==> src/rtl/mem_port_arbiter.sv <==
// Shared 32-bit memory port arbiter between the I-cache fill side and the D side.
// Grants one owner at a time, lingers one cycle after each beat, and flags stalled beats.
module mem_port_arbiter #(
    parameter int unsigned TIMEOUT = 15
) (
    input  logic        clk,
    input  logic        rst,
    input  logic        i_re,
    input  logic [14:0] i_addr,
    output logic        i_rdy,
    output logic [31:0] i_rd_data,
    input  logic        d_re,
    input  logic        d_we,
    input  logic [14:0] d_addr,
    input  logic [31:0] d_wr_data,
    output logic        d_rdy,
    output logic [31:0] d_rd_data,
    output logic        mem_re,
    output logic        mem_we,
    output logic [14:0] mem_addr,
    output logic [31:0] mem_wr_data,
    input  logic [31:0] mem_rd_data,
    input  logic        mem_rdy,
    output logic        gnt_i,
    output logic        gnt_d,
    output logic        err_timeout
);

    typedef enum logic [2:0] {
        IDLE    = 3'd0,
        GRANT_I = 3'd1,
        GRANT_D = 3'd2,
        HOLD_I  = 3'd3,
        HOLD_D  = 3'd4
    } state_t;

    localparam logic        SIDE_I     = 1'b0;
    localparam logic        SIDE_D     = 1'b1;
    localparam logic [3:0]  TIMEOUT_C  = 4'(TIMEOUT);
    localparam logic [3:0]  TIMEOUT_M1 = 4'(TIMEOUT - 1);

    state_t      state_r;
    state_t      state_s;
    logic        last_r;
    logic [3:0]  wd_cnt_r;
    logic        err_r;
    logic        d_req_s;
    logic        in_grant_s;

    assign d_req_s    = d_re | d_we;
    assign in_grant_s = (state_r == GRANT_I) || (state_r == GRANT_D);

    // Next-state selection: round-robin on ties in IDLE, owner keeps priority in HOLD.
    always_comb begin
        state_s = state_r;
        case (state_r)
            IDLE: begin
                if (i_re && d_req_s) begin
                    state_s = (last_r == SIDE_I) ? GRANT_D : GRANT_I;
                end else if (i_re) begin
                    state_s = GRANT_I;
                end else if (d_req_s) begin
                    state_s = GRANT_D;
                end else begin
                    state_s = IDLE;
                end
            end
            GRANT_I: begin
                if (!i_re) begin
                    state_s = IDLE;
                end else if (mem_rdy) begin
                    state_s = HOLD_I;
                end else begin
                    state_s = GRANT_I;
                end
            end
            GRANT_D: begin
                if (!d_req_s) begin
                    state_s = IDLE;
                end else if (mem_rdy) begin
                    state_s = HOLD_D;
                end else begin
                    state_s = GRANT_D;
                end
            end
            HOLD_I: begin
                if (i_re) begin
                    state_s = GRANT_I;
                end else if (d_req_s) begin
                    state_s = GRANT_D;
                end else begin
                    state_s = IDLE;
                end
            end
            HOLD_D: begin
                if (d_req_s) begin
                    state_s = GRANT_D;
                end else if (i_re) begin
                    state_s = GRANT_I;
                end else begin
                    state_s = IDLE;
                end
            end
            default: begin
                state_s = IDLE;
            end
        endcase
    end

    // Port steering: owner drives the memory port; rdy only reaches a still-requesting owner.
    always_comb begin
        mem_re      = 1'b0;
        mem_we      = 1'b0;
        mem_addr    = 15'd0;
        mem_wr_data = 32'd0;
        i_rdy       = 1'b0;
        d_rdy       = 1'b0;
        case (state_r)
            GRANT_I, HOLD_I: begin
                mem_re   = i_re;
                mem_addr = i_addr;
                if (state_r == GRANT_I) begin
                    i_rdy = mem_rdy & i_re;
                end else begin
                    i_rdy = 1'b0;
                end
            end
            GRANT_D, HOLD_D: begin
                mem_we      = d_we;
                mem_re      = d_re & ~d_we;
                mem_addr    = d_addr;
                mem_wr_data = d_wr_data;
                if (state_r == GRANT_D) begin
                    d_rdy = mem_rdy & d_req_s;
                end else begin
                    d_rdy = 1'b0;
                end
            end
            default: begin
                mem_re = 1'b0;
            end
        endcase
    end

    // State and last-served side registers.
    always_ff @(posedge clk) begin
        if (rst) begin
            state_r <= IDLE;
            last_r  <= SIDE_I;
        end else begin
            state_r <= state_s;
            if (state_r == GRANT_I && state_s == HOLD_I) begin
                last_r <= SIDE_I;
            end else if (state_r == GRANT_D && state_s == HOLD_D) begin
                last_r <= SIDE_D;
            end else begin
                last_r <= last_r;
            end
        end
    end

    // Watchdog: counts stalled grant cycles; the counter saturates so the flag cannot re-arm.
    always_ff @(posedge clk) begin
        if (rst) begin
            wd_cnt_r <= 4'd0;
            err_r    <= 1'b0;
        end else if ((state_s != state_r) || mem_rdy) begin
            wd_cnt_r <= 4'd0;
            err_r    <= err_r;
        end else if (in_grant_s) begin
            if (wd_cnt_r != TIMEOUT_C) begin
                wd_cnt_r <= wd_cnt_r + 4'd1;
            end else begin
                wd_cnt_r <= wd_cnt_r;
            end
            if (wd_cnt_r == TIMEOUT_M1) begin
                err_r <= 1'b1;
            end else begin
                err_r <= err_r;
            end
        end else begin
            wd_cnt_r <= wd_cnt_r;
            err_r    <= err_r;
        end
    end

    assign gnt_i       = (state_r == GRANT_I) || (state_r == HOLD_I);
    assign gnt_d       = (state_r == GRANT_D) || (state_r == HOLD_D);
    assign err_timeout = err_r;
    assign i_rd_data   = mem_rd_data;
    assign d_rd_data   = mem_rd_data;

endmodule

==> config.mk <==
export PLATFORM = asap7
export DESIGN_NAME = mem_port_arbiter
export DESIGN_NICKNAME = d
export VERILOG_FILES = /design/src/rtl/mem_port_arbiter.sv
export SDC_FILE = /design/constraint.sdc
export NUM_CORES = 1
export LEC_CHECK = 0
export BUFFER_PORTS_ARGS = -buffer_cell BUFx4_ASAP7_75t_R
export CAP_MARGIN = 20
export CORE_MARGIN = 3
export CORE_UTILIZATION = 32
export CORNER = BC
export CTS_CLUSTER_SIZE = 14
export DETAILED_ROUTE_END_ITERATION = 16
export GPL_ROUTABILITY_DRIVEN = 0
export PLACE_DENSITY = 0.83
export RECOVER_POWER = 25
export REMOVE_ABC_BUFFERS = 1
export SLEW_MARGIN = 20
export SYNTH_ARGS = -nofsm -noshare
export SYNTH_HDL_FRONTEND = slang
export SYNTH_SLANG_ARGS = --single-unit
export TNS_END_PERCENT = 5
==> constraint.sdc <==
# times in ps, capacitances in fF
create_clock -name clk -period 245 [get_ports clk]
set_clock_uncertainty 5 [all_clocks]
set_input_delay 49 -clock clk [delete_from_list [all_inputs] [get_ports clk]]
set_output_delay 49 -clock clk [all_outputs]
set_load 3 [all_outputs]
Word-level counts from Yosys, hierarchy flattened
Cells that the tools add are included.
{"block": "word_totals", "romBits": 0, "reg_bits": 9, "elab_cells": 53, "memories": 0, "latchBits": 0, "out_inout_bits": 118, "mem_bits_rw": 0}
{"block": "op_classes", "div": 0, "n_addsub": 1, "n_eq_ne": 9, "bitwise_logic": 6, "multipliers": 0, "n_reduce_logical": 14, "n_lt_le_gt_ge": 0, "shift": 0, "n_mux": 19}
{"cell": "$mux 32", "count": 1}
{"cell": "$pmux 15 s2", "count": 1}
{"cell": "$pmux 3 s5", "count": 1}
{"cell": "$mux 3", "count": 4}
{"cell": "$mux 2", "count": 5}
{"cell": "$eq 3x2->1 const B", "count": 3}
{"cell": "$reduce_or 2->1", "count": 4}
{"cell": "$eq 3x3->1 const B", "count": 2}
{"cell": "$mux 1", "count": 6}
{"cell": "$add 4x1->4 const B", "count": 1}
{"cell": "$eq 4x4->1 const B", "count": 1}
{"cell": "$logic_or 1x1->1", "count": 4}
{"cell": "$ne 4x4->1 const B", "count": 1}
{"cell": "$and 1x1->1", "count": 3}
{"cell": "$eq 3x1->1 const B", "count": 1}
{"cell": "$logic_and 1x1->1", "count": 3}
{"cell": "$logic_not 3->1", "count": 1}
{"cell": "$ne 3x3->1", "count": 1}
{"cell": "$reduce_and 3->1", "count": 1}
{"cell": "$not 1->1", "count": 2}
{"cell": "$pmux 1 s2", "count": 1}
{"cell": "$reduce_and 2->1", "count": 1}
{"cell": "$or 1x1->1", "count": 1}

Logic depth before layout (Yosys ltp)
Gate-level depths: netlist of run 1.
{"block": "logic_depth", "depth_word": 9, "mapped_depth": 6, "ltp_nobuf": 5}

Least setup slack after synthesis of run 1
OpenSTA, ideal clock, no wires.
{"block": "synth_timing", "path_type": "reg2out", "start": "register state_r[1]", "end": "output mem_addr[10]", "path_stages_with_launch": 6, "t_arrival_ps": 157.7, "n_path_buf": 2, "slack_ps": 33.3, "cell_sequence": "DFFHQNx1 > BUFx6f > XOR2x2 > AND2x2 > BUFx2 > AO32x1"}
{"block": "synth_between", "elab_chain_len": 3, "word_cells_on_any_way": 7}
{"element": "start, declared", "line": "42", "rtl": "state_t state_r;"}
{"element": "start signal, assigned", "line": "151", "rtl": "state_r <= state_s;"}
{"element": "$eq 3x2->1, or another cell as far along", "line": "118", "rtl": "case (state_r)"}
{"element": "$reduce_or 2->1", "line": "118"}
{"element": "$pmux 15 s2 *", "line": "118"}
{"element": "end, declared", "line": "20", "rtl": "output logic [14:0] mem_addr,"}
Mark *: on every way between the ends. The rest lies on a longest branch, timed or not.

Worst setup path after layout of run 1
{"block": "layout_timing", "start": "register state_r[2]", "end": "output mem_wr_data[25]"}
{"block": "layout_between", "elab_chain_len": 3, "word_cells_on_any_way": 4}
{"element": "$eq 3x2->1 or $eq 3x3->1 (tied branches)", "line": "118"}
{"element": "$reduce_or 2->1 *", "line": "118"}
{"element": "$mux 32 *", "line": "118"}
{"element": "end, declared", "line": "21", "rtl": "output logic [31:0] mem_wr_data,"}
Marks and branches as above.

==> metrics.csv, run 1 <==
stage;metric;value;unit
run_status;outcome;finished clean;
setup_path;path_delay_family;buffers and inverters;
timing;setup_viol_count_final;0;
timing;fin_crit;235;ps
detailed_routing;drt-pass1-iter-count;3;
grt;grt_pass1_vias;1937;
timing;hold_viol;0;
setup_path;r2r_slack;47;ps
clock_network;clk_pin_slew_worst_paths;12;ps
synthesis;synth.area.top_cells;BUFx2 31%, AND3x1 17%, DFFHQNx1 15%;
setup_path;max_stage_delay;41;ps
timing;rsz0062_at_grt;false;
clock_network;postCtsSetupBuffers;0;
grt;overflow;0;
synthesis;syn_inst;184;
grt;grt_max_degree;34;
clock_network;clockBufferDepth;2;
synthesis;syn_avg_cell_area;0.0982;µm²
grt;grt_pass1_wl;1430;µm
die;die_area;183;µm²
clock_network;cts-root-buf;BUFx2;
synthesis;synthFlopType;DFFHQNx1;
grt;grt_util_all_layers;6.86;%
setup_path;crit_buf_inv;2;
clock_network;postCtsHoldBufs;0;
synthesis;async_flop_share;0;%
setup_path;cp_cell_sequence;XOR2x2 -> BUFx3 -> AND3x1 -> BUFx4;
final_layout;fin_util;51.6;%
synthesis;yosysTopAreaCell;BUFx2;
die;ios;218;
setup_path;path_class;reg2out;
synthesis;synth_top_area_share;30.7;%
setup_path;path_max_fanout;33;
detailed_routing;initialDrtViolationCount;87;
job;max_cap_violations;0;
detailed_routing;antenna_left;0;
setup_path;cp-end-kind;primary output;
clock_network;clock-sinks;9;
synthesis;syn-cell-area;18.1;µm²
setup_path;arrival;181;ps
final_layout;drive_gt1_share;61.6;%
die;die_w;13.5;µm
clock_network;htree_levels;1;
synthesis;ys_seq_area_share;14.5;%
synthesis;synth_seq_cells;9;
final_layout;register_area;2.64;µm²
timing;setup_slack;10.4;ps
final_layout;nNetsFinal;338;
synthesis;synth_cell_types;26;
setup_path;start_kind;flop;
die;die_y;13.5;µm
detailed_routing;wl_per_cell;3.79;µm
place;port_buffers;121;
place;dpl_cell_area;26.7;µm²
final_layout;area_growth;49.4;%
detailed_routing;route.detailed.drc;0;
timing;finalCritPeriodShare;95.8;%
place;pre_cts_ws;31.4;ps
detailed_routing;vias;1963;
timing;tightest_slew;64.1;ps
timing;relSlewSlack;80.0;%
synthesis;ys.warnings.count;1;
timing;finalSetupTns;0;ps
final_layout;n_antenna_cell;0;
die;core;52.3;µm²
power;p_leak;18.0;nW
die;fp-row-count;26;
place;dpl.cell_count;285;
timing;fmax;4260;MHz
power;ir_worst_vdd;0.00238;V
setup_path;required;191;ps
setup_path;slowest_stage;DFFHQNx1;
min_path;min_path_type;in2reg;
synthesis;synth.most_common_cell;BUFx2;
clock_network;cts_buffers;3;
die;start_util;34.5;%
detailed_routing;viasPerCell;6.79;
clock_network;cts_tree;built;
final_layout;stdcell_count;289;
final_layout;nFillCells;247;
final_layout;multi_input_area;9.30;µm²
detailed_routing;wl;1090;µm
timing;slew_violations;0;
final_layout;fin_area;27.0;µm²
clock_network;clock_latency;29;ps
synthesis;yosys-top-cells-count;76 x BUFx2, 36 x AND3x1, 17 x AO32x1, 9 x DFFHQNx1, 9 x INVx1;
power;power_density;11600;nW/µm²
place;post-dp-hpwl;976;µm
## metrics by stage
stage	power (mW)	hold WS, ps
after CTS	0.315	29.5
after detailed placement	0.275	39.2
after floorplan	0.161	40.4
final	0.313	30.2
after global routing	0.324	29.2
after global placement	0.275	39.2
## layer usage
layer	global-route usage [%]	wire [µm]	vias up
M7	0	0	-
M4	13.5	395	132
M6	6.48	100	6
M5	5.46	159	66
M1	-	-	692
M2	8.63	244	862
M3	5.09	194	205
## layout by cell type, fill, tap and decap left out, types with 4 or more instances in the layout
cell      instances
AND3x1           36
BUFx2             4
NOR2x1            4
BUFx4           121
INVx1             9
BUFx3             5
AO32x1           17
DFFHQNx1          8
## where the power goes
part	switching, mW	internal [mW]	total [mW]
clock	0.0192	0.0216	0.0408
sequential	0.00285	0.0587	0.0616
combinational	0.0917	0.118	0.210
## cell families (layout without fill, tap and decap cells)
| logic type | Yosys count | in the layout | share of synthesized area, % |
|---|---|---|---|
| AOI/OAI and AO/OA | 28 | 28 | 18.9 |
| DFF | 9 | 9 | 14.5 |
| and+or+nand+nor | 57 | 57 | 29.9 |
| buffers and inverters | 87 | 140 | 34.0 |
| xor gates and xnor gates | 3 | 3 | 2.74 |
## sequential cells by signal, indices dropped and copies added, names as in the netlist
| name | cells |
|---|---|
| err_timeout | 1 |
| wd_cnt_r | 4 |
| state_r | 3 |
| last_r | 1 |
## repair_timing
action,in CTS,in global routing
hold endpoints to repair,0,0
gates resized for setup,0,1
setup endpoints to repair,0,1
## path summary, 6_finish.rpt
kind	start	endpoint	cells after the start
max	state_r[2]	mem_wr_data[25]	4
min	rst	state_r[1]	2
max reg2reg	state_r[0]	wd_cnt_r[2]	5
min reg2reg	err_timeout	err_timeout	2
## layout make-up
cell class,instances,area share (%)
clock buffer,4,1.08
inverter,10,1.67
multi-input combinational,88,34.5
sequential,9,9.78
tap,52,5.62
timing repair buffer,126,47.4
Note: power is estimated with default switching activity, not from simulation.
==> run 2, diff against run 1 <==
Settings changed: CORE_ASPECT_RATIO set to 2.
==> run 2 against run 1 <==
Power barely moved. Flip-flop and latch count unchanged. Sequential power about the same. Sequential share of layout area down 0.22 points. Hold slack better by 0.37 ps. Cell count increased by 8.0%. Setup slack worse by 2.4 ps.
==> metrics.csv, run 2 (synthesis gave the netlist of run 1 again) <==
stage;metric;value;unit;change
die;fp-row-count;38;;+46%
detailed_routing;viasPerCell;6.18;;-9.0%
detailed_routing;vias;1929;;-1.7%
final_layout;drive_gt1_share;61.4;%;-0.16 points
grt;grt_util_all_layers;6.56;%;-0.30 points
final_layout;layout_commonest_cell;BUFx4;;
grt;grt_pass1_vias;1984;;+2.4%
timing;slew_violations;0;;unchanged
final_layout;n_antenna_cell;0;;unchanged
clock_network;clk_pin_slew_worst_paths;13;ps;about the same
power;power_density;11300;nW/µm²;-2.3%
die;die_w;11.3;µm;-16%
setup_path;slowest_stage;DFFHQNx1;;
detailed_routing;wl_m4;380;µm;-3.8%
power;total_power;0.312;mW;about the same
place;pre_cts_ws;31.2;ps;-0.229 ps
final_layout;area_growth;52.8;%;
grt;grt_max_degree;34;;unchanged
die;die_area;188;µm²;+3.0%
timing;rsz0062_at_grt;false;;
die;die_y;16.6;µm;+23%
detailed_routing;wl;1090;µm;-0.46%
timing;fmax;4220;MHz;-1.0%
power;p_leak;17.8;nW;-0.77%
power;ir_worst_vdd;0.00316;V;+33%
clock_network;clock-sinks;9;;unchanged
detailed_routing;route.detailed.drc;0;;unchanged
detailed_routing;wl_per_cell;3.49;µm;-7.8%
clock_network;clockBufferDepth;2;;unchanged
place;port_buffers;121;;unchanged
setup_path;required;191;ps;about the same
clock_network;clock_latency;29;ps;about the same
final_layout;regMostFlops;wd_cnt_r;;
die;core;53.7;µm²;+2.7%
final_layout;stdcell_count;312;;+8.0%
setup_path;path_max_fanout;33;;unchanged
grt;grt_pass1_wl;1450;µm;+1.3%
die;ios;218;;unchanged
setup_path;crit_buf_inv;2;;unchanged
setup_path;start_kind;flop;;
detailed_routing;m3WireLength;282;µm;+45%
die;start_util;33.6;%;-0.92 points
final_layout;multi_input_area;9.30;µm²;unchanged
timing;relSlewSlack;79.4;%;-0.60 points
final_layout;nFillCells;287;;+16%
timing;finalCritPeriodShare;96.7;%;+0.98 points
timing;hold_viol;0;;unchanged
place;dpl.cell_count;308;;+8.1%
setup_path;path_delay_family;buffers and inverters;;
timing;tightest_slew;66.1;ps;+1.93 ps
final_layout;layout_common_cells;121 x BUFx4, 36 x AND3x1, 17 x AO32x1, 9 x INVx1, 8 x DFFHQNx1;;
detailed_routing;drt-pass1-iter-count;2;;-1
place;post-dp-hpwl;1000;µm;+2.5%
setup_path;cp_cell_sequence;XOR2x2 -> BUFx3 -> AND3x1 -> BUFx4;;
setup_path;cp-end-kind;primary output;;
clock_network;postCtsHoldBufs;0;;unchanged
clock_network;cts-root-buf;BUFx2;;
setup_path;max_stage_delay;41;ps;about the same
detailed_routing;antenna_left;0;;unchanged
clock_network;cts_tree;built;;
setup_path;arrival;183;ps;+2 ps
final_layout;register_area;2.64;µm²;unchanged
timing;setup_viol_count_final;0;;unchanged
timing;fin_crit;237;ps;+2.39 ps
final_layout;nNetsFinal;337;;-0.30%
final_layout;reg_top3;wd_cnt_r: 4 flops, state_r: 3 flops;;
run_status;outcome;finished clean;;
clock_network;cts_buffers;3;;unchanged
setup_path;path_class;reg2out;;
final_layout;largest_reg_flops;4;;unchanged
clock_network;htree_levels;1;;unchanged
grt;overflow;0;;unchanged
job;max_cap_violations;0;;unchanged
detailed_routing;initialDrtViolationCount;49;;-44%
min_path;min_path_type;in2reg;;
detailed_routing;m2Wirelength;215;µm;-12%
timing;setup_slack;8.01;ps;-2.39 ps
-- run 2: worst register-to-register path, stage delays in order (launching register included) --
cell      delay, ps
DFFHQNx2         56
INVx2            28
AND5x2           37
AOI211x1         15
XNOR2x1          22
AND4x2           29
-- run 2: cell type report --
class                      instances  area share [%]
multi-input combinational         88            33.7
timing repair buffer             125            46.0
clock buffer                       4            1.06
sequential                         9            9.56
inverter                          10            1.64
tap                               76            8.03
-- run 2: power breakdown --
part	leakage, nW	total (mW)	internal [mW]	switching (mW)
sequential	1.52	0.0615	0.0587	0.00277
clock	0.174	0.0417	0.0216	0.0201
combinational	16.1	0.209	0.118	0.0910
total	17.8	0.312	0.198	0.114
-- run 2: per-layer routing --
metal | share of wire [%] | vias up | track usage, %
M3 | 26 | 178 | 7.48
M7 | 0 | - | 0
M6 | 3.9 | 4 | 2.70
M1 | - | 690 | -
M4 | 35 | 133 | 12.6
M2 | 20 | 885 | 7.37
M5 | 15 | 39 | 5.62
-- run 2: per-stage QoR --
stage | setup TNS [ps] | area [µm²] | hold WS [ps] | utilization, %
final | 0 | 27.6 | 30.6 | 51.4
after floorplan | -500 | 12.4 | 40.4 | -
after global placement | 0 | 27.3 | 38.9 | 50.8
after CTS | 0 | 27.6 | 30.4 | 51.3
after detailed placement | 0 | 27.3 | 38.4 | 50.8
after global routing | 0 | 27.6 | 30.5 | 51.4
-- run 2: timing repair --
action                                 4_1_cts  5_1_grt
setup buffers                                0        0
resized for setup                            0        1
endpoints found under the hold margin        0        0
setup endpoints to repair                    0        1
-- run 2: path summary, 6_finish.rpt --
| path | start | endpoint | slack, ps | cells past startpoint |
|---|---|---|---|---|
| max | state_r[2] | mem_wr_data[27] | 8 | 4 |
| min | rst | state_r[1] | 31 | 2 |
| max reg2reg | state_r[0] | wd_cnt_r[1] | 46 | 5 |
| min reg2reg | err_timeout | err_timeout | 39 | 2 |
==> run 3, diff against run 2 <==
--- a/config.mk
+++ b/config.mk
@@ -9,5 +9,5 @@
 export CAP_MARGIN = 20
 export CORE_ASPECT_RATIO = 2
-export CORE_MARGIN = 3
+export CORE_MARGIN = 2
 export CORE_UTILIZATION = 32
 export CORNER = BC
==> constraint.sdc (replaced) <==
# times in ps, capacitances in fF
create_clock -name clk -period 245 [get_ports clk]
set_clock_uncertainty 5 [all_clocks]
set_input_delay 24.5 -clock clk [delete_from_list [all_inputs] [get_ports clk]]
set_output_delay 24.5 -clock clk [all_outputs]
set_load 3 [all_outputs]
==> run 3 against run 2 <==
Count of clock-buffer cells in the layout stayed put. Sequential share of layout area stayed put. Die area is 28% lower. Power is 0.59% lower. Design area stayed put.
==> metrics.csv, run 3 (synthesis gave the netlist of run 1 again) <==
stage;metric;value;unit;change
run_status;outcome;finished clean;;
die;die_area;136;µm²;-28%
clock_network;cts_buffers;3;;unchanged
power;total_power;0.311;mW;-0.59%
setup_path;r2r-start;state_r[1];;
setup_path;path_max_fanout;33;;unchanged
timing;tightest_slew;56.5;ps;-9.50 ps
setup_path;cp-end-kind;primary output;;
detailed_routing;drt-pass1-iter-count;2;;unchanged
grt;grt_pass1_wl;1340;µm;-7.9%
timing;rsz0062_at_grt;false;;
min_path;whs_endpoint;state_r[1];;
clock_network;cts-root-buf;BUFx2;;
timing;fin_crit;232;ps;-5.24 ps
setup_path;max_stage_delay;58;ps;+16 ps
die;die_y;14.6;µm;-12%
setup_path;cp_cell_sequence;XOR2x2 -> BUFx3 -> AND3x1 -> BUFx4;;
setup_path;crit_buf_inv;2;;unchanged
clock_network;clk_pin_slew_worst_paths;13;ps;about the same
die;start_util;33.6;%;unchanged
detailed_routing;antenna_left;0;;unchanged
min_path;holdPathStages;2;;unchanged
setup_path;r2r_slack;40;ps;-5 ps
timing;fmax;4320;MHz;+2.3%
place;post-dp-hpwl;917;µm;-8.4%
power;p_leak;17.9;nW;+0.29%
grt;grt_max_degree;35;;+2.9%
detailed_routing;viasPerCell;6.04;;-2.3%
setup_path;start_kind;flop;;
grt;grt_util_all_layers;8.29;%;+1.7 points
final_layout;nNetsFinal;336;;-0.30%
final_layout;regMostFlops;wd_cnt_r;;
final_layout;reg_top3;wd_cnt_r: 4 flops, state_r: 3 flops;;
setup_path;slowest_stage;DFFHQNx1;;
clock_network;htree_levels;1;;unchanged
detailed_routing;wl_per_cell;3.19;µm;-8.7%
clock_network;clockBufferDepth;2;;unchanged
place;pre_cts_ws;31.5;ps;+0.281 ps
grt;top_usage_layer;M4;;
timing;slew_violations;0;;unchanged
timing;finalCritPeriodShare;94.6;%;-2.1 points
final_layout;layout_commonest_cell;BUFx4;;
setup_path;required;216;ps;+24 ps
power;ir_worst_vdd;0.00280;V;-11%
timing;setup_viol_count_final;0;;unchanged
die;ios;218;;unchanged
final_layout;n_antenna_cell;0;;unchanged
clock_network;postCtsSetupBuffers;0;;unchanged
die;die_w;9.31;µm;-18%
grt;grt.m3_usage;9.72;%;+2.2 points
final_layout;area_growth;52.8;%;unchanged
setup_path;path_delay_family;flip-flops;;
final_layout;largest_reg_flops;4;;unchanged
grt;m4_usage;14.8;%;+2.2 points
job;max_cap_violations;0;;unchanged
detailed_routing;initialDrtViolationCount;69;;+41%
detailed_routing;route.detailed.drc;0;;unchanged
place;dpl.cell_count;307;;-0.32%
final_layout;nFillCells;289;;+0.70%
grt;m2_usage;8.25;%;+0.88 points
clock_network;clock-sinks;9;;unchanged
detailed_routing;vias;1879;;-2.6%
setup_path;r2r_end;wd_cnt_r[0];;
die;fp-row-count;38;;unchanged
setup_path;worstRegToRegCells;5;;unchanged
detailed_routing;wl;991;µm;-9.0%
final_layout;fin_util;51.4;%;unchanged
min_path;min-delay-start;rst;;
clock_network;clock_latency;29;ps;about the same
timing;setup_slack;13.3;ps;+5.24 ps
timing;hold_viol;0;;unchanged
setup_path;path_class;reg2out;;
final_layout;drive_gt1_share;61.3;%;-0.16 points
die;core;53.7;µm²;unchanged
final_layout;layout_common_cells;121 x BUFx4, 36 x AND3x1, 17 x AO32x1, 9 x INVx1, 8 x DFFHQNx1;;
min_path;min_path_type;in2reg;;
clock_network;cts_tree;built;;
grt;overflow;0;;unchanged
timing;finalSetupTns;0;ps;unchanged
setup_path;arrival;202;ps;+19 ps
place;port_buffers;121;;unchanged
final_layout;stdcell_count;311;;-0.32%
grt;grt_pass1_vias;1948;;-1.8%
power;power_density;11300;nW/µm²;-0.59%
timing;relSlewSlack;82.3;%;+3.0 points
run 3: changes by cell type in the layout (fill, tap and decap cells not counted), sizes merged:
cell	before	now
BUF	129	128
run 3: how the worst max path moves through the flow:
stage / from / endpoint / slack [ps] / cells after the start
detailed placement: state_r[0] / mem_addr[11] / 31 / 4
global placement: state_r[0] / mem_addr[11] / 34 / 4
finish: state_r[1] / mem_wr_data[17] / 13 / 4
floorplan: state_r[0] / wd_cnt_r[0] / -33 / 5
CTS: state_r[0] / mem_addr[11] / 5 / 4
global route: state_r[2] / mem_wr_data[29] / 9 / 4
run 3: layer usage:
metal  up-vias  part of all wire [%]  wire length, µm
M2         822                    19              186
M3         196                    26              257
M7           -                  0.40                4
M5          32                    20              194
M4         136                    32              314
M1         687                     -                -
M6           6                   3.5               35
run 3: layout make-up:
cell class                 count  area, µm²  area share, %
clock buffer                   4      0.292           1.06
inverter                      10      0.452           1.64
multi-input combinational     88       9.36           33.9
sequential                     9       2.64           9.56
tap                           76       2.22           8.03
timing repair buffer         124       12.6           45.8
run 3: report_power, final:
group | switching, mW | internal, mW
logic | 0.0878 | 0.118
clock network | 0.0196 | 0.0216
registers | 0.00477 | 0.0587
total | 0.112 | 0.198
run 3: through the flow:
step	hold WS [ps]	area (µm²)
2_1_floorplan	15.9	12.4
3_3_place_gp	36.1	27.2
3_5_place_dp	36.7	27.2
4_1_cts	4.79	27.5
5_1_grt	3.86	27.6
6_report	4.79	27.6
run 3: timing repair:
action                                  4_1_cts  5_1_grt
endpoints found under the setup margin        5       16
resized for setup                             1        2
hold buffers                                  0        0
run 3: worst register-to-register path: stages (launching register included):
cell      delay, ps
DFFHQNx1         57
OA211x2          41
OA31x2           20
AOI211x1         19
XNOR2x1          24
AND4x2           31
